$ cat src/rtl/exec_hazard_ctrl_if.sv
// Hazard-control bundle between the Ex-stage pipeline datapath and exec_hazard_ctrl.
// master: pipeline side (drives ID/Ex fields, consumes selects and stall/flush).
// slave : hazard controller.
interface exec_hazard_ctrl_if;
    logic [4:0] Rs_Id;
    logic [4:0] Rt_Id;
    logic       RsUse_Id;
    logic       RtUse_Id;
    logic       ALUSrc_Id;
    logic [4:0] Reg_Target_Ex;
    logic       RegWr_Ex;
    logic       MemToReg_Ex;
    logic       Branch_Taken_Ex;
    logic       Jump_Ex;
    logic [1:0] ALUSrcA_ByPassing;
    logic [1:0] ALUSrcB_ByPassing;
    logic [1:0] busBSrc_ByPassing;
    logic       Stall_PC;
    logic       Stall_IfId;
    logic       Flush_IfId;
    logic       Flush_IdEx;

    modport master (
        output Rs_Id, Rt_Id, RsUse_Id, RtUse_Id, ALUSrc_Id,
        output Reg_Target_Ex, RegWr_Ex, MemToReg_Ex, Branch_Taken_Ex, Jump_Ex,
        input  ALUSrcA_ByPassing, ALUSrcB_ByPassing, busBSrc_ByPassing,
        input  Stall_PC, Stall_IfId, Flush_IfId, Flush_IdEx
    );

    modport slave (
        input  Rs_Id, Rt_Id, RsUse_Id, RtUse_Id, ALUSrc_Id,
        input  Reg_Target_Ex, RegWr_Ex, MemToReg_Ex, Branch_Taken_Ex, Jump_Ex,
        output ALUSrcA_ByPassing, ALUSrcB_ByPassing, busBSrc_ByPassing,
        output Stall_PC, Stall_IfId, Flush_IfId, Flush_IdEx
    );
endinterface

$ cat src/rtl/exec_hazard_ctrl.sv
// Ex-stage hazard/bypass controller for the 5-stage MIPS pipeline.
// Shadows the source regs of the Ex instruction and the destinations held in
// Ex/Mem and Mem/Wr, producing ALU A/B and store-data bypass selects. Detects
// load-use (RegWr & MemToReg & dst!=0 & ID reads dst) for a one-cycle bubble and
// flushes IF/ID + ID/Ex for BR_PENALTY cycles on a taken branch/jump in Ex.
// Optional macro HAZ_PERF_CNT_EN adds saturating Stall_Cnt/Flush_Cnt counters.
module exec_hazard_ctrl #(
    parameter int BR_PENALTY = 1
`ifdef HAZ_PERF_CNT_EN
    ,
    parameter int CNT_W = 16
`endif
) (
    input  logic                 clk,
    input  logic                 rst,
    exec_hazard_ctrl_if.slave    hz
`ifdef HAZ_PERF_CNT_EN
    ,
    output logic [CNT_W-1:0]     Stall_Cnt,
    output logic [CNT_W-1:0]     Flush_Cnt
`endif
);

    typedef enum logic [1:0] {
        ST_RUN     = 2'd0,
        ST_LDSTALL = 2'd1,
        ST_BRFLUSH = 2'd2
    } state_t;

    localparam bit         HAS_BRFLUSH = (BR_PENALTY > 1);
    localparam logic [1:0] CNT_INIT    = 2'(BR_PENALTY - 1);

    // Bypass select for one source: Ex/Mem (not a load) beats Mem/Wr; $0 never forwarded.
    function automatic logic [1:0] fwd_sel(
        input logic [4:0] src,
        input logic       src_use,
        input logic [4:0] em_dst,
        input logic       em_wr,
        input logic       em_ld,
        input logic [4:0] mw_dst,
        input logic       mw_wr
    );
        logic [1:0] sel;
        if (em_wr && (em_dst != 5'd0) && (em_dst == src) && src_use && !em_ld) begin
            sel = 2'b01;
        end else if (mw_wr && (mw_dst != 5'd0) && (mw_dst == src) && src_use) begin
            sel = 2'b00;
        end else begin
            sel = 2'b11;
        end
        return sel;
    endfunction

    state_t     state_r, state_nxt_s;
    logic [1:0] cnt_r, cnt_nxt_s;

    logic [4:0] ex_rs_r, ex_rt_r;
    logic       ex_rsuse_r, ex_rtuse_r, ex_alusrc_r, ex_valid_r;
    logic [4:0] em_dst_r;
    logic       em_wr_r, em_ld_r;
    logic [4:0] mw_dst_r;
    logic       mw_wr_r;

    logic       taken_s, load_use_s;
    logic       stall_s, flush_ifid_s, flush_idex_s;
    logic [1:0] rs_fwd_s, rt_fwd_s, srcb_s;

    // A bubble in Ex (valid=0) cannot redirect or stall the pipeline.
    assign taken_s    = ex_valid_r & (hz.Branch_Taken_Ex | hz.Jump_Ex);
    assign load_use_s = ex_valid_r & hz.RegWr_Ex & hz.MemToReg_Ex & (hz.Reg_Target_Ex != 5'd0) &
                        ((hz.RsUse_Id & (hz.Rs_Id == hz.Reg_Target_Ex)) |
                         (hz.RtUse_Id & (hz.Rt_Id == hz.Reg_Target_Ex)));

    // FSM state and branch-flush counter register.
    always_ff @(posedge clk or posedge rst) begin
        if (rst) begin
            state_r <= ST_RUN;
            cnt_r   <= 2'd0;
        end else begin
            state_r <= state_nxt_s;
            cnt_r   <= cnt_nxt_s;
        end
    end

    // FSM next-state: a taken branch outranks load-use since the ID instr is squashed.
    always_comb begin
        state_nxt_s = state_r;
        cnt_nxt_s   = cnt_r;
        case (state_r)
            ST_RUN: begin
                if (taken_s) begin
                    if (HAS_BRFLUSH) begin
                        state_nxt_s = ST_BRFLUSH;
                        cnt_nxt_s   = CNT_INIT;
                    end else begin
                        state_nxt_s = ST_RUN;
                    end
                end else if (load_use_s) begin
                    state_nxt_s = ST_LDSTALL;
                end else begin
                    state_nxt_s = ST_RUN;
                end
            end
            ST_LDSTALL: begin
                state_nxt_s = ST_RUN;
            end
            ST_BRFLUSH: begin
                if (cnt_r <= 2'd1) begin
                    state_nxt_s = ST_RUN;
                    cnt_nxt_s   = 2'd0;
                end else begin
                    cnt_nxt_s   = cnt_r - 2'd1;
                end
            end
            default: begin
                state_nxt_s = ST_RUN;
                cnt_nxt_s   = 2'd0;
            end
        endcase
    end

    // FSM outputs: Mealy stall/flush in the detection cycle, flush held through BRFLUSH.
    always_comb begin
        stall_s      = 1'b0;
        flush_ifid_s = 1'b0;
        flush_idex_s = 1'b0;
        if (rst) begin
            stall_s = 1'b0;
        end else begin
            case (state_r)
                ST_RUN: begin
                    if (taken_s) begin
                        flush_ifid_s = 1'b1;
                        flush_idex_s = 1'b1;
                    end else if (load_use_s) begin
                        stall_s      = 1'b1;
                        flush_idex_s = 1'b1;
                    end else begin
                        stall_s      = 1'b0;
                    end
                end
                ST_BRFLUSH: begin
                    flush_ifid_s = 1'b1;
                    flush_idex_s = 1'b1;
                end
                default: begin
                    stall_s = 1'b0;
                end
            endcase
        end
    end

    // ID/Ex shadow: capture ID source fields, or insert an all-zero bubble on flush.
    always_ff @(posedge clk or posedge rst) begin
        if (rst) begin
            ex_rs_r     <= 5'd0;
            ex_rt_r     <= 5'd0;
            ex_rsuse_r  <= 1'b0;
            ex_rtuse_r  <= 1'b0;
            ex_alusrc_r <= 1'b0;
            ex_valid_r  <= 1'b0;
        end else if (flush_idex_s) begin
            ex_rs_r     <= 5'd0;
            ex_rt_r     <= 5'd0;
            ex_rsuse_r  <= 1'b0;
            ex_rtuse_r  <= 1'b0;
            ex_alusrc_r <= 1'b0;
            ex_valid_r  <= 1'b0;
        end else begin
            ex_rs_r     <= hz.Rs_Id;
            ex_rt_r     <= hz.Rt_Id;
            ex_rsuse_r  <= hz.RsUse_Id;
            ex_rtuse_r  <= hz.RtUse_Id;
            ex_alusrc_r <= hz.ALUSrc_Id;
            ex_valid_r  <= 1'b1;
        end
    end

    // Ex/Mem and Mem/Wr destination shadows advance every cycle.
    always_ff @(posedge clk or posedge rst) begin
        if (rst) begin
            em_dst_r <= 5'd0;
            em_wr_r  <= 1'b0;
            em_ld_r  <= 1'b0;
            mw_dst_r <= 5'd0;
            mw_wr_r  <= 1'b0;
        end else begin
            em_dst_r <= hz.Reg_Target_Ex;
            em_wr_r  <= hz.RegWr_Ex & ex_valid_r;
            em_ld_r  <= hz.MemToReg_Ex;
            mw_dst_r <= em_dst_r;
            mw_wr_r  <= em_wr_r;
        end
    end

    // Bypass selects for the instruction currently in Ex; immediate overrides ALU B only.
    always_comb begin
        rs_fwd_s = fwd_sel(ex_rs_r, ex_rsuse_r, em_dst_r, em_wr_r, em_ld_r, mw_dst_r, mw_wr_r);
        rt_fwd_s = fwd_sel(ex_rt_r, ex_rtuse_r, em_dst_r, em_wr_r, em_ld_r, mw_dst_r, mw_wr_r);
        if (ex_alusrc_r) begin
            srcb_s = 2'b10;
        end else begin
            srcb_s = rt_fwd_s;
        end
    end

    assign hz.ALUSrcA_ByPassing = rs_fwd_s;
    assign hz.ALUSrcB_ByPassing = srcb_s;
    assign hz.busBSrc_ByPassing = rt_fwd_s;
    assign hz.Stall_PC          = stall_s;
    assign hz.Stall_IfId        = stall_s;
    assign hz.Flush_IfId        = flush_ifid_s;
    assign hz.Flush_IdEx        = flush_idex_s;

`ifdef HAZ_PERF_CNT_EN
    // Saturating counts of stall cycles and IF/ID flush cycles.
    always_ff @(posedge clk or posedge rst) begin
        if (rst) begin
            Stall_Cnt <= '0;
            Flush_Cnt <= '0;
        end else begin
            if (stall_s && (Stall_Cnt != {CNT_W{1'b1}})) begin
                Stall_Cnt <= Stall_Cnt + {{(CNT_W-1){1'b0}}, 1'b1};
            end else begin
                Stall_Cnt <= Stall_Cnt;
            end
            if (flush_ifid_s && (Flush_Cnt != {CNT_W{1'b1}})) begin
                Flush_Cnt <= Flush_Cnt + {{(CNT_W-1){1'b0}}, 1'b1};
            end else begin
                Flush_Cnt <= Flush_Cnt;
            end
        end
    end
`endif

endmodule
$ cat src/flat_wrapper.sv
// flat-port wrapper written by rule: the top's interface ports become plain ports
module exec_hazard_ctrl_flat 
#(
    parameter int BR_PENALTY = 1

)
  (clk, rst, hz_Rs_Id, hz_Rt_Id, hz_RsUse_Id, hz_RtUse_Id, hz_ALUSrc_Id, hz_Reg_Target_Ex, hz_RegWr_Ex, hz_MemToReg_Ex, hz_Branch_Taken_Ex, hz_Jump_Ex, hz_ALUSrcA_ByPassing, hz_ALUSrcB_ByPassing, hz_busBSrc_ByPassing, hz_Stall_PC, hz_Stall_IfId, hz_Flush_IfId, hz_Flush_IdEx);
  exec_hazard_ctrl_if hz_i ();
  input  logic clk;
  input  logic rst;
  input wire logic [$bits(hz_i.Rs_Id)-1:0] hz_Rs_Id;
  input wire logic [$bits(hz_i.Rt_Id)-1:0] hz_Rt_Id;
  input wire logic [$bits(hz_i.RsUse_Id)-1:0] hz_RsUse_Id;
  input wire logic [$bits(hz_i.RtUse_Id)-1:0] hz_RtUse_Id;
  input wire logic [$bits(hz_i.ALUSrc_Id)-1:0] hz_ALUSrc_Id;
  input wire logic [$bits(hz_i.Reg_Target_Ex)-1:0] hz_Reg_Target_Ex;
  input wire logic [$bits(hz_i.RegWr_Ex)-1:0] hz_RegWr_Ex;
  input wire logic [$bits(hz_i.MemToReg_Ex)-1:0] hz_MemToReg_Ex;
  input wire logic [$bits(hz_i.Branch_Taken_Ex)-1:0] hz_Branch_Taken_Ex;
  input wire logic [$bits(hz_i.Jump_Ex)-1:0] hz_Jump_Ex;
  output wire logic [$bits(hz_i.ALUSrcA_ByPassing)-1:0] hz_ALUSrcA_ByPassing;
  output wire logic [$bits(hz_i.ALUSrcB_ByPassing)-1:0] hz_ALUSrcB_ByPassing;
  output wire logic [$bits(hz_i.busBSrc_ByPassing)-1:0] hz_busBSrc_ByPassing;
  output wire logic [$bits(hz_i.Stall_PC)-1:0] hz_Stall_PC;
  output wire logic [$bits(hz_i.Stall_IfId)-1:0] hz_Stall_IfId;
  output wire logic [$bits(hz_i.Flush_IfId)-1:0] hz_Flush_IfId;
  output wire logic [$bits(hz_i.Flush_IdEx)-1:0] hz_Flush_IdEx;
  assign hz_i.Rs_Id = hz_Rs_Id;
  assign hz_i.Rt_Id = hz_Rt_Id;
  assign hz_i.RsUse_Id = hz_RsUse_Id;
  assign hz_i.RtUse_Id = hz_RtUse_Id;
  assign hz_i.ALUSrc_Id = hz_ALUSrc_Id;
  assign hz_i.Reg_Target_Ex = hz_Reg_Target_Ex;
  assign hz_i.RegWr_Ex = hz_RegWr_Ex;
  assign hz_i.MemToReg_Ex = hz_MemToReg_Ex;
  assign hz_i.Branch_Taken_Ex = hz_Branch_Taken_Ex;
  assign hz_i.Jump_Ex = hz_Jump_Ex;
  assign hz_ALUSrcA_ByPassing = hz_i.ALUSrcA_ByPassing;
  assign hz_ALUSrcB_ByPassing = hz_i.ALUSrcB_ByPassing;
  assign hz_busBSrc_ByPassing = hz_i.busBSrc_ByPassing;
  assign hz_Stall_PC = hz_i.Stall_PC;
  assign hz_Stall_IfId = hz_i.Stall_IfId;
  assign hz_Flush_IfId = hz_i.Flush_IfId;
  assign hz_Flush_IdEx = hz_i.Flush_IdEx;
  exec_hazard_ctrl #(.BR_PENALTY(BR_PENALTY)) u_core (.clk(clk), .rst(rst), .hz(hz_i));
endmodule
$ cat config.mk
export PLATFORM = asap7
export DESIGN_NAME = exec_hazard_ctrl_flat
export DESIGN_NICKNAME = d
export VERILOG_FILES = /design/src/rtl/exec_hazard_ctrl_if.sv /design/src/rtl/exec_hazard_ctrl.sv /design/src/flat_wrapper.sv
export SDC_FILE = /design/constraint.sdc
export NUM_CORES = 1
export LEC_CHECK = 0
export BUFFER_PORTS_ARGS = -buffer_cell BUFx2_ASAP7_75t_R
export CORE_MARGIN = 2.5
export CORE_UTILIZATION = 30
export CORNER = WC
export CTS_CLUSTER_DIAMETER = 40
export DETAILED_ROUTE_END_ITERATION = 6
export GPL_ROUTABILITY_DRIVEN = 0
export HOLD_SLACK_MARGIN = 3.0
export PLACE_DENSITY = 0.57
export RECOVER_POWER = 25
export SYNTH_ARGS = -nofsm -noshare
export SYNTH_HDL_FRONTEND = slang
export SYNTH_SLANG_ARGS = --single-unit
$ cat constraint.sdc
# times in ps, capacitances in fF
create_clock -name clk -period 645 [get_ports clk]
set_input_delay 129 -clock clk [delete_from_list [all_inputs] [get_ports clk]]
set_output_delay 129 -clock clk [all_outputs]
set_load 1 [all_outputs]
**Word-level counts from Yosys, hierarchy flattened**

Index checks and enable logic that the tools add are counted.

- Word-level logic and storage cells: 78
- Input bits: 24
- Output and inout port bits: 10
- Register bits after elaboration: 31

- Bitwise gates (word level): 9
- Eq/ne operators: 9
- Mux-type cells: 27
- Order comparisons: 1
- Add/subtract/negate cells: 1
- Reductions and logical operators: 18

Operator list:

| operator | number |
|---|---|
| equality test 5 bit | 6 |
| two-way mux 2 bit | 8 |
| nonzero test 5 bit | 3 |
| two-way mux 1 bit | 13 |
| logical AND 1 bit | 12 |
| two-way mux 5 bit | 2 |
| case mux 2 bit (2 select lines) | 2 |
| bitwise AND 1 bit | 7 |
| case mux 1 bit (2 select lines) | 2 |
| equality test 2 x 1 -> 1 bit (second input constant) | 1 |
| equality test 2 bit (second input constant) | 1 |
| <= comparator 2 x 1 -> 1 bit (second input constant) | 1 |
| zero test 2 bit | 1 |
| != test 2 x 1 -> 1 bit (second input constant) | 1 |
| bitwise OR 1 bit | 2 |
| OR reduction 2 bit | 1 |
| subtractor 2 x 1 -> 2 bit (second input constant) | 1 |
| zero test 1 bit | 1 |

**Logic depth before layout (Yosys ltp)**

Gate-level depths: netlist (run 1).

- Depth in word-level cells: 9
- Mapped depth: 6
- Gate-level depth less buffers: 5

**Worst setup path after synthesis (run 1)**

No wires, ideal clock.

- Path type: input -> output
- Start point: in rst
- End point: out hz_Flush_IdEx
- Stages: 6
- Arrival: 452.8 ps
- Data required time: 516.0 ps
- Setup slack: 63.2 ps
- Path buffers: 1
- Cell sequence: INVx1 -> AND2x2 -> AND2x2 -> OAI21x1 -> BUFx6f -> NAND2x1

- Longest elaborated chain between the ends: 1

Ends and longest elaborated chain:

| element | RTL line | text |
|---|---|---|
| start: declaration | flat_wrapper.sv:10 | `input logic rst;` |
| two-way mux 1 bit | exec_hazard_ctrl.sv:127 | `if (rst) begin` |
| end: declaration | flat_wrapper.sv:27 | `output wire logic [$bits(hz_i.Flush_IdEx)-1:0] hz_Flush_IdEx;` |

Every way passes these cells.

**Worst setup path after layout (run 1)**

- Start point: reg u_core.mw_dst_r[4]
- End point: out hz_ALUSrcB_ByPassing[0]

- Longest elaborated chain between the ends: 7
- Elaborated cells between the ends (all ways): 8
- Classes of those cells: eq/ne: 1; mux: 3; reduce/logical: 4

Ends and longest elaborated chain:

| element | RTL line | text |
|---|---|---|
| start: declaration | exec_hazard_ctrl.sv:61 | `logic [4:0] mw_dst_r;` |
| start signal: assignment | exec_hazard_ctrl.sv:191 | `mw_dst_r <= em_dst_r;` |
| nonzero test 5 bit | exec_hazard_ctrl.sv:46 | `end else if (mw_wr && (mw_dst != 5'd0) && (mw_dst == src) && src_use) begin` |
| logical AND 1 bit | exec_hazard_ctrl.sv:46 |  |
| logical AND 1 bit (*) (2 in a row) | exec_hazard_ctrl.sv:46 |  |
| two-way mux 2 bit (*) | exec_hazard_ctrl.sv:46 |  |
| two-way mux 2 bit (*) | exec_hazard_ctrl.sv:44 | `if (em_wr && (em_dst != 5'd0) && (em_dst == src) && src_use && !em_ld) begin` |
| two-way mux 2 bit (*) | exec_hazard_ctrl.sv:200 | `if (ex_alusrc_r) begin` |
| end: declaration | flat_wrapper.sv:22 | `output wire logic [$bits(hz_i.ALUSrcB_ByPassing)-1:0] hz_ALUSrcB_ByPassing;` |

Every way passes the cells marked *; elsewhere a longest branch is shown, timed or not.

==> parameters.txt, run 1 <==
Parameter                              Value

Status
  Status    complete, no violations

Worst setup path
  Largest stage delay, worst path    128 ps
  Worst Setup End Kind    output port
  List of cells traversed by the critical path    XOR2x1 -> OR4x1 -> OR3x1 -> OR3x2 -> AND2x4 -> BUFx2
  Crit path arrival time    483 ps
  Crit path max fanout    3
  Critical path data required time    516 ps
  Worst Setup Path Type    flip-flop to output port
  Critical Path Source Type    flip-flop
  Combined buffer and inverter count along the critical path    1
  Master of the slowest instance on the critical path    DFFASRHQNx1_ASAP7_75t_R
  Cell type group with the largest total delay on the critical path    simple AND/OR/NAND/NOR gates

Clock tree
  TritonCTS buffer count    3
  Clock tree from TritonCTS    built
  Insertion delay to the later sink of the worst-skew pair    74 ps
  Clock-pin slew on the worst setup and hold paths    71 ps
  Maximum number of buffers from clock root to sink    2
  Cell chosen for the clock root    BUFx2_ASAP7_75t_R
  Clock H-tree levels    1
  Number of gates resized after CTS    0
  Number of sinks driven by the clock tree    28
  Post-CTS setup buffer count    0
  Cts hold-fix bufs    0

Timing
  Final setup viols    0
  Max Clk Rate    1630 MHz
  Fin crit period    612 ps
  Count of endpoints failing hold in the final timing report    0
  Normalized max-slew margin    43.1%
  Worst clock skew on the final layout    6.25 ps
  Worst setup margin    33.1 ps
  Crit share post-route    94.9%
  RSZ-0062 raised after global routing    false
  Total negative setup slack    0 ps
  Number of pins exceeding their max-slew limit in the final report    0
  Transition time at the pin with the least slew margin    182 ps

Drt
  Number of design-rule violations left by the first detailed-router iteration    21
  Post-route antenna net violation count    0
  DR DRC count    0
  Mean number of vias per cell    5.04
  Routed length per placed instance    1.64 microns
  Detailed-routing iteration count for the pre-antenna-repair pass    3
  Total wire length after detailed routing    408 microns
  Vias    1255

Global routing
  Global-route track usage on M2    5.26%
  Maximum number of pins on one net before global-route repair    29
  Global route overflow    0
  M4 GRT Util    2.73%
  First-pass GRT wire length    648 microns
  M3 track demand over resource in global routing    4.98%
  Global-route usage over all layers    2.80%
  Number of global-route vias before repair    1255
  Routing layer with the top usage in global route    M2

Cells and area
  Layout cell share with drive strength beyond 1    45.5%
  Area added between synthesis and finish    26.1%
  Antenna diode count    0
  Final layout net count    214
  Core Util, Final    39.8%

Floorplanning
  Std-Cell Rows    30
  Die W    13.4 microns
  Total die area    181 sq um
  Die Height    13.4 microns
  Initial Util    31.5%
  Top-Level Pins    34
  Core Footprint    67.8 sq um

Synthesis
  Post-Syn Area per Cell    0.170 sq um
  Post-synthesis cell type count    27
  Cell area after technology mapping    21.4 sq um
  Sequential element share of the synthesized area    49.6%
  Number of storage elements in the synthesis netlist    28
  Number of synthesis warnings    1
  Post-Syn Instances    126

Power and ir drop
  LEAKAGE    0.229 uW
  Share of total power in sequential cells    49.1%
  Proportion of power drawn by the clock network    26.3%
  Combinational share of power    24.6%
  Power dissipated by switching net loads    20.7 uW
  Worst supply voltage drop on vdd    0.709 mV
  P_int    52.3 uW
  Power per cell area    2720 mW/mm^2
  Switching Fraction    28.3%

Placement
  Placed wire-length estimate    364 microns
  Count of input and output buffers    33
  Placement-stage worst setup slack    89.7 ps

Job
  Number of max-cap violations    0

Hold path
  Hold Path Class    primary input to flip-flop
## power groups by stage
stage	Combinational, uW	Sequential [uW]	Clock (uW)
finish	18.0	36.0	19.3
global route	18.9	36.3	20.6
CTS	18.1	36.1	19.5
detailed placement	18.1	37.0	0
global placement	18.0	37.0	0
floorplan	13.9	36.5	0
## synthesized netlist by cell type
cell                      n  area share (%)
AND4x1_ASAP7_75t_R        6             2.9
AND4x2_ASAP7_75t_R        1            0.55
AO21x1_ASAP7_75t_R        1            0.41
AND3x1_ASAP7_75t_R        7             2.9
AND2x4_ASAP7_75t_R        1            0.68
AND3x2_ASAP7_75t_R        8             3.8
XOR2x1_ASAP7_75t_R        1            0.82
XOR2x2_ASAP7_75t_R       15              11
OR3x2_ASAP7_75t_R         1            0.48
NOR3x1_ASAP7_75t_R        1            0.75
AOI21x1_ASAP7_75t_R       1            0.55
AND2x2_ASAP7_75t_R        6             2.5
OR2x2_ASAP7_75t_R         1            0.41
DFFASRHQNx1_ASAP7_75t_R  28              50
OAI21x1_ASAP7_75t_R       3             1.6
INVx1_ASAP7_75t_R        13             2.7
TIEHIx1_ASAP7_75t_R       1            0.20
NAND2x1_ASAP7_75t_R       2            0.82
AND5x1_ASAP7_75t_R        1            0.55
OR4x1_ASAP7_75t_R         5             2.4
BUFx6f_ASAP7_75t_R        1            0.68
OR3x1_ASAP7_75t_R         3             1.2
BUFx2_ASAP7_75t_R         2            0.68
OA211x2_ASAP7_75t_R       1            0.55
NOR2x1_ASAP7_75t_R        2            0.82
XNOR2x2_ASAP7_75t_R      13             9.7
OR5x1_ASAP7_75t_R         1            0.55
## placed cells by master, fill, tap and decap left out
master                    n
AND2x2_ASAP7_75t_R        6
AND2x4_ASAP7_75t_R        1
AND3x1_ASAP7_75t_R        7
AND3x2_ASAP7_75t_R        8
AND4x1_ASAP7_75t_R        6
AND4x2_ASAP7_75t_R        1
AND5x1_ASAP7_75t_R        1
AO21x1_ASAP7_75t_R        1
AOI21x1_ASAP7_75t_R       1
BUFx2_ASAP7_75t_R        38
BUFx8_ASAP7_75t_R         1
DFFASRHQNx1_ASAP7_75t_R  28
INVx1_ASAP7_75t_R        13
NAND2x1_ASAP7_75t_R       2
NOR2x1_ASAP7_75t_R        2
NOR3x1_ASAP7_75t_R        1
OA211x2_ASAP7_75t_R       1
OAI21x1_ASAP7_75t_R       3
OR2x2_ASAP7_75t_R         1
OR3x1_ASAP7_75t_R         3
OR3x2_ASAP7_75t_R         1
OR4x1_ASAP7_75t_R         5
OR5x1_ASAP7_75t_R         1
TIEHIx1_ASAP7_75t_R      28
XNOR2x2_ASAP7_75t_R      13
XOR2x1_ASAP7_75t_R        1
XOR2x2_ASAP7_75t_R       15
## per-stage QoR
stage	std cells	hold slack (ps)	area (sq um)	power [uW]
6_report	249	43.5	27.0	73.2
3_5_place_dp	245	85.9	26.6	55.1
2_1_floorplan	153	82.2	22.6	50.4
4_1_cts	249	41.8	27.0	73.7
5_1_grt	249	35.9	27.0	75.8
3_3_place_gp	245	85.0	26.6	55.0
## state kept, by name, summed over array words and instances (netlist names)
| register | cells |
|---|---|
| u_core.mw_dst_r | 5 |
| u_core.em_wr_r | 1 |
| u_core.em_dst_r | 5 |
| u_core.state_r | 1 |
| u_core.ex_rsuse_r | 1 |
| u_core.ex_alusrc_r | 1 |
| u_core.ex_valid_r | 1 |
| u_core.ex_rtuse_r | 1 |
| u_core.em_ld_r | 1 |
| u_core.mw_wr_r | 1 |
| u_core.ex_rs_r | 5 |
| u_core.ex_rt_r | 5 |
## cell type report
class,count,area [sq um]
fillers,352,40.8
clock buffers,4,0.394
well taps,60,1.75
flip-flops and latches,28,10.6
tie cells,28,1.22
inverters,13,0.569
multi-input cells,81,9.87
repair buffers,35,2.55
## kinds of logic after synthesis
kind of cell | count (synthesis) | share of synthesized area (%)
xor+xnor | 29 | 21.8
flops | 28 | 49.6
other cells | 1 | 0.204
compound gates | 6 | 3.14
simple gates | 46 | 21.2
buf+inv | 16 | 4.02
## layer usage
layer,vias up,wire length [microns]
M3,56,180
M1,513,-
M6,0,0
M7,-,0
M4,10,66
M5,0,16
M2,676,145
## final timing paths
check,from,end,slack (ps),cells after the start
worst max-delay path,u_core.mw_dst_r[4],hz_ALUSrcB_ByPassing[0],33,6
worst min-delay path,hz_MemToReg_Ex,u_core.em_ld_r,43,1
worst max register to register,u_core.ex_valid_r,u_core.ex_rt_r[2],316,5
worst min register to register,u_core.em_wr_r,u_core.mw_wr_r,83,1
max in group asynchronous,rst,u_core.mw_dst_r[0],478,3
min in group asynchronous,rst,u_core.state_r[0],114,3
## worst register-to-register path: cells and delay by family, from the launching register on
kind                   cells  stage delay [ps]
AOI/OAI and AO/OA          1               54
buffers and inverters      1               30
DFF                        1               99
and+or+nand+nor            3              149
Power figures use the tool's default switching activity.
==> inputs of run 2 (changes only) <==
PLACE_DENSITY = 0.49   (was 0.57)
==> run 2 against run 1 <==
- flip-flop and latch count stayed put
- total power is 0.20% lower
- register-to-register slack worse by 9.9 ps
- worst hold slack better by 1.4 ps
- first-iteration DRC count is 9.5% higher
==> parameters.txt, run 2 (synthesis gave the netlist of run 1 again) <==
Parameter                              Value

Timing
  RSZ-0062 raised after global routing    false (unchanged)
  Number of pins exceeding their max-slew limit in the final report    0 (unchanged)
  Final setup viols    0 (unchanged)
  Count of endpoints failing hold in the final timing report    0 (unchanged)
  Fin crit period    611 ps (was 612 ps)
  Worst setup margin    33.5 ps (was 33.1 ps)
  Total negative setup slack    0 ps (unchanged)
  Worst clock skew on the final layout    7.20 ps (was 6.25 ps)
  Crit share post-route    94.8% (was 94.9%)
  Normalized max-slew margin    41.3% (was 43.1%)
  Max Clk Rate    1640 MHz (was 1630 MHz)
  Transition time at the pin with the least slew margin    188 ps (was 182 ps)

Status
  Status    complete, no violations (unchanged)

Clock tree
  Insertion delay to the later sink of the worst-skew pair    74 ps (about the same)
  TritonCTS buffer count    3 (unchanged)
  Post-CTS setup buffer count    0 (unchanged)
  Clock H-tree levels    1 (unchanged)
  Cts hold-fix bufs    0 (unchanged)
  Clock-pin slew on the worst setup and hold paths    68 ps (was 71 ps)
  Number of gates resized after CTS    0 (unchanged)
  Number of sinks driven by the clock tree    28 (unchanged)
  Cell chosen for the clock root    BUFx2_ASAP7_75t_R (unchanged)
  Maximum number of buffers from clock root to sink    2 (unchanged)
  Clock tree from TritonCTS    built (unchanged)

Global routing
  Global-route usage over all layers    3.00% (was 2.80%)
  First-pass GRT wire length    687 microns (was 648 microns)
  Maximum number of pins on one net before global-route repair    29 (unchanged)
  Number of global-route vias before repair    1348 (was 1255)
  Global route overflow    0 (unchanged)

Power and ir drop
  Worst supply voltage drop on vdd    0.889 mV (was 0.709 mV)
  P_int    52.3 uW (about the same)
  Share of total power in sequential cells    49.3% (was 49.1%)
  Proportion of power drawn by the clock network    25.9% (was 26.3%)
  Switching Fraction    28.1% (was 28.3%)
  Power dissipated by switching net loads    20.6 uW (was 20.7 uW)
  Combinational share of power    24.9% (was 24.6%)
  Power per cell area    2700 mW/mm^2 (was 2720 mW/mm^2)
  LEAKAGE    0.231 uW (was 0.229 uW)

Worst setup path
  Master of the slowest instance on the critical path    DFFASRHQNx1_ASAP7_75t_R (unchanged)
  Worst Setup End Kind    output port (unchanged)
  Critical Path Source Type    flip-flop (unchanged)
  Crit path max fanout    3 (unchanged)
  Worst Setup Path Type    flip-flop to output port (unchanged)
  Critical path data required time    516 ps (about the same)
  List of cells traversed by the critical path    XOR2x1 -> OR4x1 -> OR3x1 -> OR3x2 -> AND2x4 -> BUFx2 (unchanged)
  Register-to-Register Setup Slack    306 ps (was 316 ps)
  Reg-to-reg critical path endpoint    u_core.ex_rs_r[1] (was u_core.ex_rt_r[2])
  Count of cells along the worst register-to-register path    5 (unchanged)
  Reg2reg start    u_core.state_r[0] (was u_core.ex_valid_r)
  Crit path arrival time    482 ps (was 483 ps)
  Largest stage delay, worst path    128 ps (about the same)

Floorplanning
  Die W    13.4 microns (unchanged)
  Die Height    13.4 microns (unchanged)
  Initial Util    31.5% (unchanged)
  Total die area    181 sq um (unchanged)
  Top-Level Pins    34 (unchanged)
  Std-Cell Rows    30 (unchanged)
  Core Footprint    67.8 sq um (unchanged)

Drt
  Post-route antenna net violation count    0 (unchanged)
  Total wire length after detailed routing    443 microns (was 408 microns)
  Number of design-rule violations left by the first detailed-router iteration    23 (was 21)
  Mean number of vias per cell    5.15 (was 5.04)
  Vias    1288 (was 1255)
  Routed length per placed instance    1.77 microns (was 1.64 microns)
  Detailed-routing iteration count for the pre-antenna-repair pass    2 (was 3)
  DR DRC count    0 (unchanged)

Cells and area
  Leading cell types in the layout, fill and taps excluded    BUFx2_ASAP7_75t_R, DFFASRHQNx1_ASAP7_75t_R, TIEHIx1_ASAP7_75t_R (unchanged)
  Final layout net count    215 (was 214)
  Layout filler cell count    351 (was 352)
  Layout cell share with drive strength beyond 1    45.8% (was 45.5%)
  Area added between synthesis and finish    26.4% (was 26.1%)
  Antenna diode count    0 (unchanged)
  Final Non-Filler Cells    250 (was 249)
  Reg area    10.6 sq um (unchanged)
  Most common library cell in the layout ignoring fill and taps    BUFx2_ASAP7_75t_R (unchanged)
  Area used by multi-input combinational logic    9.87 sq um (unchanged)

Hold path
  Cell depth of the worst min-delay path    1 (unchanged)
  Endpoint with the worst hold slack    u_core.em_ld_r (unchanged)
  Hold Path Class    primary input to flip-flop (unchanged)
  Hold Path Origin    hz_MemToReg_Ex (unchanged)

Placement
  Placed cells    246 (was 245)
  Placed wire-length estimate    397 microns (was 364 microns)
  Count of input and output buffers    33 (unchanged)
  Placement-stage worst setup slack    101 ps (was 89.7 ps)

Job
  Number of max-cap violations    0 (unchanged)
run 2: layer usage:
metal / track usage, % / wire length, microns
M7: 0 / 0
M6: 0 / 0
M5: 1.10 / 17
M4: 2.75 / 67
M3: 5.71 / 200
M2: 5.26 / 158
run 2: cell type report:
type	count	area share [%]
well taps	60	6.47
clock buffers	4	1.46
multi-input cells	81	36.5
inverters	13	2.10
tie cells	28	4.53
repair buffers	36	9.70
flip-flops and latches	28	39.2
run 2: power by group through the flow:
| stage | Sequential [uW] | Combinational, uW | Clock [uW] |
|---|---|---|---|
| 2_1_floorplan | 36.5 | 13.9 | 0 |
| 6_report | 36.0 | 18.2 | 18.9 |
| 5_1_grt | 36.3 | 19.1 | 20.6 |
| 3_3_place_gp | 37.0 | 18.0 | 0 |
| 4_1_cts | 36.1 | 18.2 | 19.4 |
| 3_5_place_dp | 37.0 | 18.2 | 0 |
run 2: worst max-delay path by stage:
stage,start,to,slack [ps],cells past startpoint
finish,u_core.mw_dst_r[4],hz_ALUSrcB_ByPassing[0],34,6
global route,u_core.mw_dst_r[4],hz_ALUSrcB_ByPassing[0],19,6
CTS,u_core.mw_dst_r[4],hz_ALUSrcB_ByPassing[0],31,6
detailed placement,hz_Reg_Target_Ex[3],hz_Stall_IfId,101,7
global placement,hz_Reg_Target_Ex[4],hz_Stall_PC,101,7
floorplan,rst,hz_Flush_IdEx,63,6
run 2: per-stage QoR:
stage	util, %	instance area (sq um)	total power (uW)	hold WS (ps)
2_1_floorplan	-	22.6	50.4	82.2
3_3_place_gp	39.3	26.7	55.0	86.8
3_5_place_dp	39.3	26.7	55.2	87.8
4_1_cts	39.9	27.0	73.7	42.5
5_1_grt	39.9	27.0	75.9	37.3
6_report	39.9	27.0	73.1	44.9
run 2: critical path, delay by kind of cell, from the launching register on:
| family | cells | cell delay [ps] |
|---|---|---|
| XOR/XNOR | 1 | 48 |
| flip-flops | 1 | 128 |
| buffers and inverters | 1 | 29 |
| AND/OR/NAND/NOR | 4 | 202 |
==> inputs of run 3 (changes only) <==
MAX_ROUTING_LAYER = M5   (was not set)
==> run 3 against run 2 <==
- worst setup slack better by 2.5 ps
- clock power about the same
- clock skew up 0.27 ps
- global-route usage up 0.89 points
- highest routed layer unchanged
- via count down 0.93%
- sequential power about the same
- total power up 0.28%
- core utilization unchanged
- critical path depth unchanged
- routed wire length down 1.8%
- first-iteration DRC count rose to 2.8 times the previous value
- largest power group unchanged
- register-to-register slack about the same
==> parameters.txt, run 3 (synthesis gave the netlist of run 1 again) <==
Parameter                              Value

Status
  Status    complete, no violations (unchanged)

Global routing
  First-pass GRT wire length    679 microns (was 687 microns)
  Global-route usage over all layers    3.90% (was 3.00%)
  Global route overflow    0 (unchanged)
  Number of global-route vias before repair    1311 (was 1348)
  Maximum number of pins on one net before global-route repair    29 (unchanged)

Power and ir drop
  Worst supply voltage drop on vdd    0.863 mV (was 0.889 mV)
  Power per cell area    2710 mW/mm^2 (was 2700 mW/mm^2)
  LEAKAGE    0.231 uW (unchanged)
  Total design power    73.3 uW (was 73.1 uW)

Cells and area
  Area used by multi-input combinational logic    9.87 sq um (unchanged)
  Reg area    10.6 sq um (unchanged)
  Area added between synthesis and finish    26.4% (unchanged)
  Antenna diode count    0 (unchanged)
  Layout filler cell count    332 (was 351)
  Most common library cell in the layout ignoring fill and taps    BUFx2_ASAP7_75t_R (unchanged)
  Leading cell types in the layout, fill and taps excluded    BUFx2_ASAP7_75t_R, DFFASRHQNx1_ASAP7_75t_R, TIEHIx1_ASAP7_75t_R (unchanged)
  Layout cell share with drive strength beyond 1    45.8% (unchanged)
  Final layout net count    215 (unchanged)

Clock tree
  Clock tree from TritonCTS    built (unchanged)
  Cts hold-fix bufs    0 (unchanged)
  Number of gates resized after CTS    0 (unchanged)
  Maximum number of buffers from clock root to sink    2 (unchanged)
  Cell chosen for the clock root    BUFx2_ASAP7_75t_R (unchanged)
  Insertion delay to the later sink of the worst-skew pair    75 ps (was 74 ps)
  Clock H-tree levels    1 (unchanged)
  TritonCTS buffer count    3 (unchanged)
  Number of sinks driven by the clock tree    28 (unchanged)
  Post-CTS setup buffer count    0 (unchanged)
  Clock-pin slew on the worst setup and hold paths    68 ps (about the same)

Floorplanning
  Top-Level Pins    34 (unchanged)
  Std-Cell Rows    30 (unchanged)
  Total die area    181 sq um (unchanged)
  Initial Util    31.5% (unchanged)
  Core Footprint    67.8 sq um (unchanged)
  Die Height    13.4 microns (unchanged)
  Die W    13.4 microns (unchanged)

Drt
  Post-route antenna net violation count    0 (unchanged)
  Total wire length after detailed routing    435 microns (was 443 microns)
  DR DRC count    0 (unchanged)
  Routed length per placed instance    1.74 microns (was 1.77 microns)
  Number of design-rule violations left by the first detailed-router iteration    64 (was 23)
  Mean number of vias per cell    5.10 (was 5.15)
  Detailed-routing iteration count for the pre-antenna-repair pass    2 (unchanged)
  Vias    1276 (was 1288)

Timing
  Transition time at the pin with the least slew margin    183 ps (was 188 ps)
  Final setup viols    0 (unchanged)
  Total negative setup slack    0 ps (unchanged)
  Fin crit period    609 ps (was 611 ps)
  RSZ-0062 raised after global routing    false (unchanged)
  Max Clk Rate    1640 MHz (about the same)
  Worst clock skew on the final layout    7.48 ps (was 7.20 ps)
  Normalized max-slew margin    42.7% (was 41.3%)
  Crit share post-route    94.4% (was 94.8%)
  Number of pins exceeding their max-slew limit in the final report    0 (unchanged)
  Count of endpoints failing hold in the final timing report    0 (unchanged)

Hold path
  Endpoint with the worst hold slack    u_core.em_ld_r (unchanged)
  Cell depth of the worst min-delay path    1 (unchanged)
  Hold Path Origin    hz_MemToReg_Ex (unchanged)
  Hold Path Class    primary input to flip-flop (unchanged)

Worst setup path
  Register-to-Register Setup Slack    305 ps (was 306 ps)
  Critical path data required time    516 ps (about the same)
  Worst Setup Path Type    flip-flop to output port (unchanged)
  Crit path arrival time    480 ps (was 482 ps)
  Reg-to-reg critical path endpoint    u_core.ex_rt_r[2] (was u_core.ex_rs_r[1])
  Reg2reg start    u_core.state_r[0] (unchanged)
  Worst Setup End Kind    output port (unchanged)
  Crit path max fanout    3 (unchanged)
  Count of cells along the worst register-to-register path    5 (unchanged)
  Critical Path Source Type    flip-flop (unchanged)

Placement
  Placed wire-length estimate    388 microns (was 397 microns)
  Count of input and output buffers    33 (unchanged)

Job
  Number of max-cap violations    0 (unchanged)
[run 3: worst max path at each step]
stage               slack (ps)                start                      end
finish                      36   u_core.mw_dst_r[4]  hz_ALUSrcB_ByPassing[0]
global route                18   u_core.mw_dst_r[4]  hz_ALUSrcB_ByPassing[0]
floorplan                   63                  rst            hz_Flush_IdEx
detailed placement         100  hz_Reg_Target_Ex[4]            hz_Stall_IfId
CTS                         31   u_core.mw_dst_r[4]  hz_ALUSrcB_ByPassing[0]
global placement           101  hz_Reg_Target_Ex[4]              hz_Stall_PC
[run 3: critical path: stages, from the launching register on]
cell and delay [ps]:
DFFASRHQNx1_ASAP7_75t_R 126, XOR2x1_ASAP7_75t_R 48, OR4x1_ASAP7_75t_R 60, OR3x1_ASAP7_75t_R 52, OR3x2_ASAP7_75t_R 59, AND2x4_ASAP7_75t_R 30
BUFx2_ASAP7_75t_R 29
[run 3: final cells by class]
type / instances / area share (%)
flip-flops and latches: 28 / 39.2
inverters: 13 / 2.10
multi-input cells: 81 / 36.5
repair buffers: 36 / 9.70
tie cells: 28 / 4.53
clock buffers: 4 / 1.46
well taps: 60 / 6.47
[run 3: power breakdown]
group | internal, uW | switching, uW | leakage, uW | total [uW]
sequential | 33.5 | 2.42 | 0.0669 | 36.0
combinational | 10.9 | 7.05 | 0.158 | 18.1
clock | 7.86 | 11.3 | 0.00613 | 19.2
[run 3: per-layer routing]
metal	routed length, microns	vias up	global-route usage (%)
M4	66	13	2.48
M5	17	0	1.07
M7	0	-	-
M1	-	516	-
M2	155	685	5.59
M6	0	0	-
M3	196	62	5.61
[run 3: metrics by stage]
stage | utilization, % | instance area [sq um] | hold slack, ps | cells | setup WS [ps]
2_1_floorplan | - | 22.6 | 82.2 | 153 | 63.2
3_3_place_gp | 39.3 | 26.7 | 86.8 | 246 | 101
3_5_place_dp | 39.3 | 26.7 | 88.3 | 246 | 100
4_1_cts | 39.9 | 27.0 | 40.5 | 250 | 30.6
5_1_grt | 39.9 | 27.0 | 34.8 | 250 | 17.6
6_report | 39.9 | 27.0 | 42.8 | 250 | 36.0
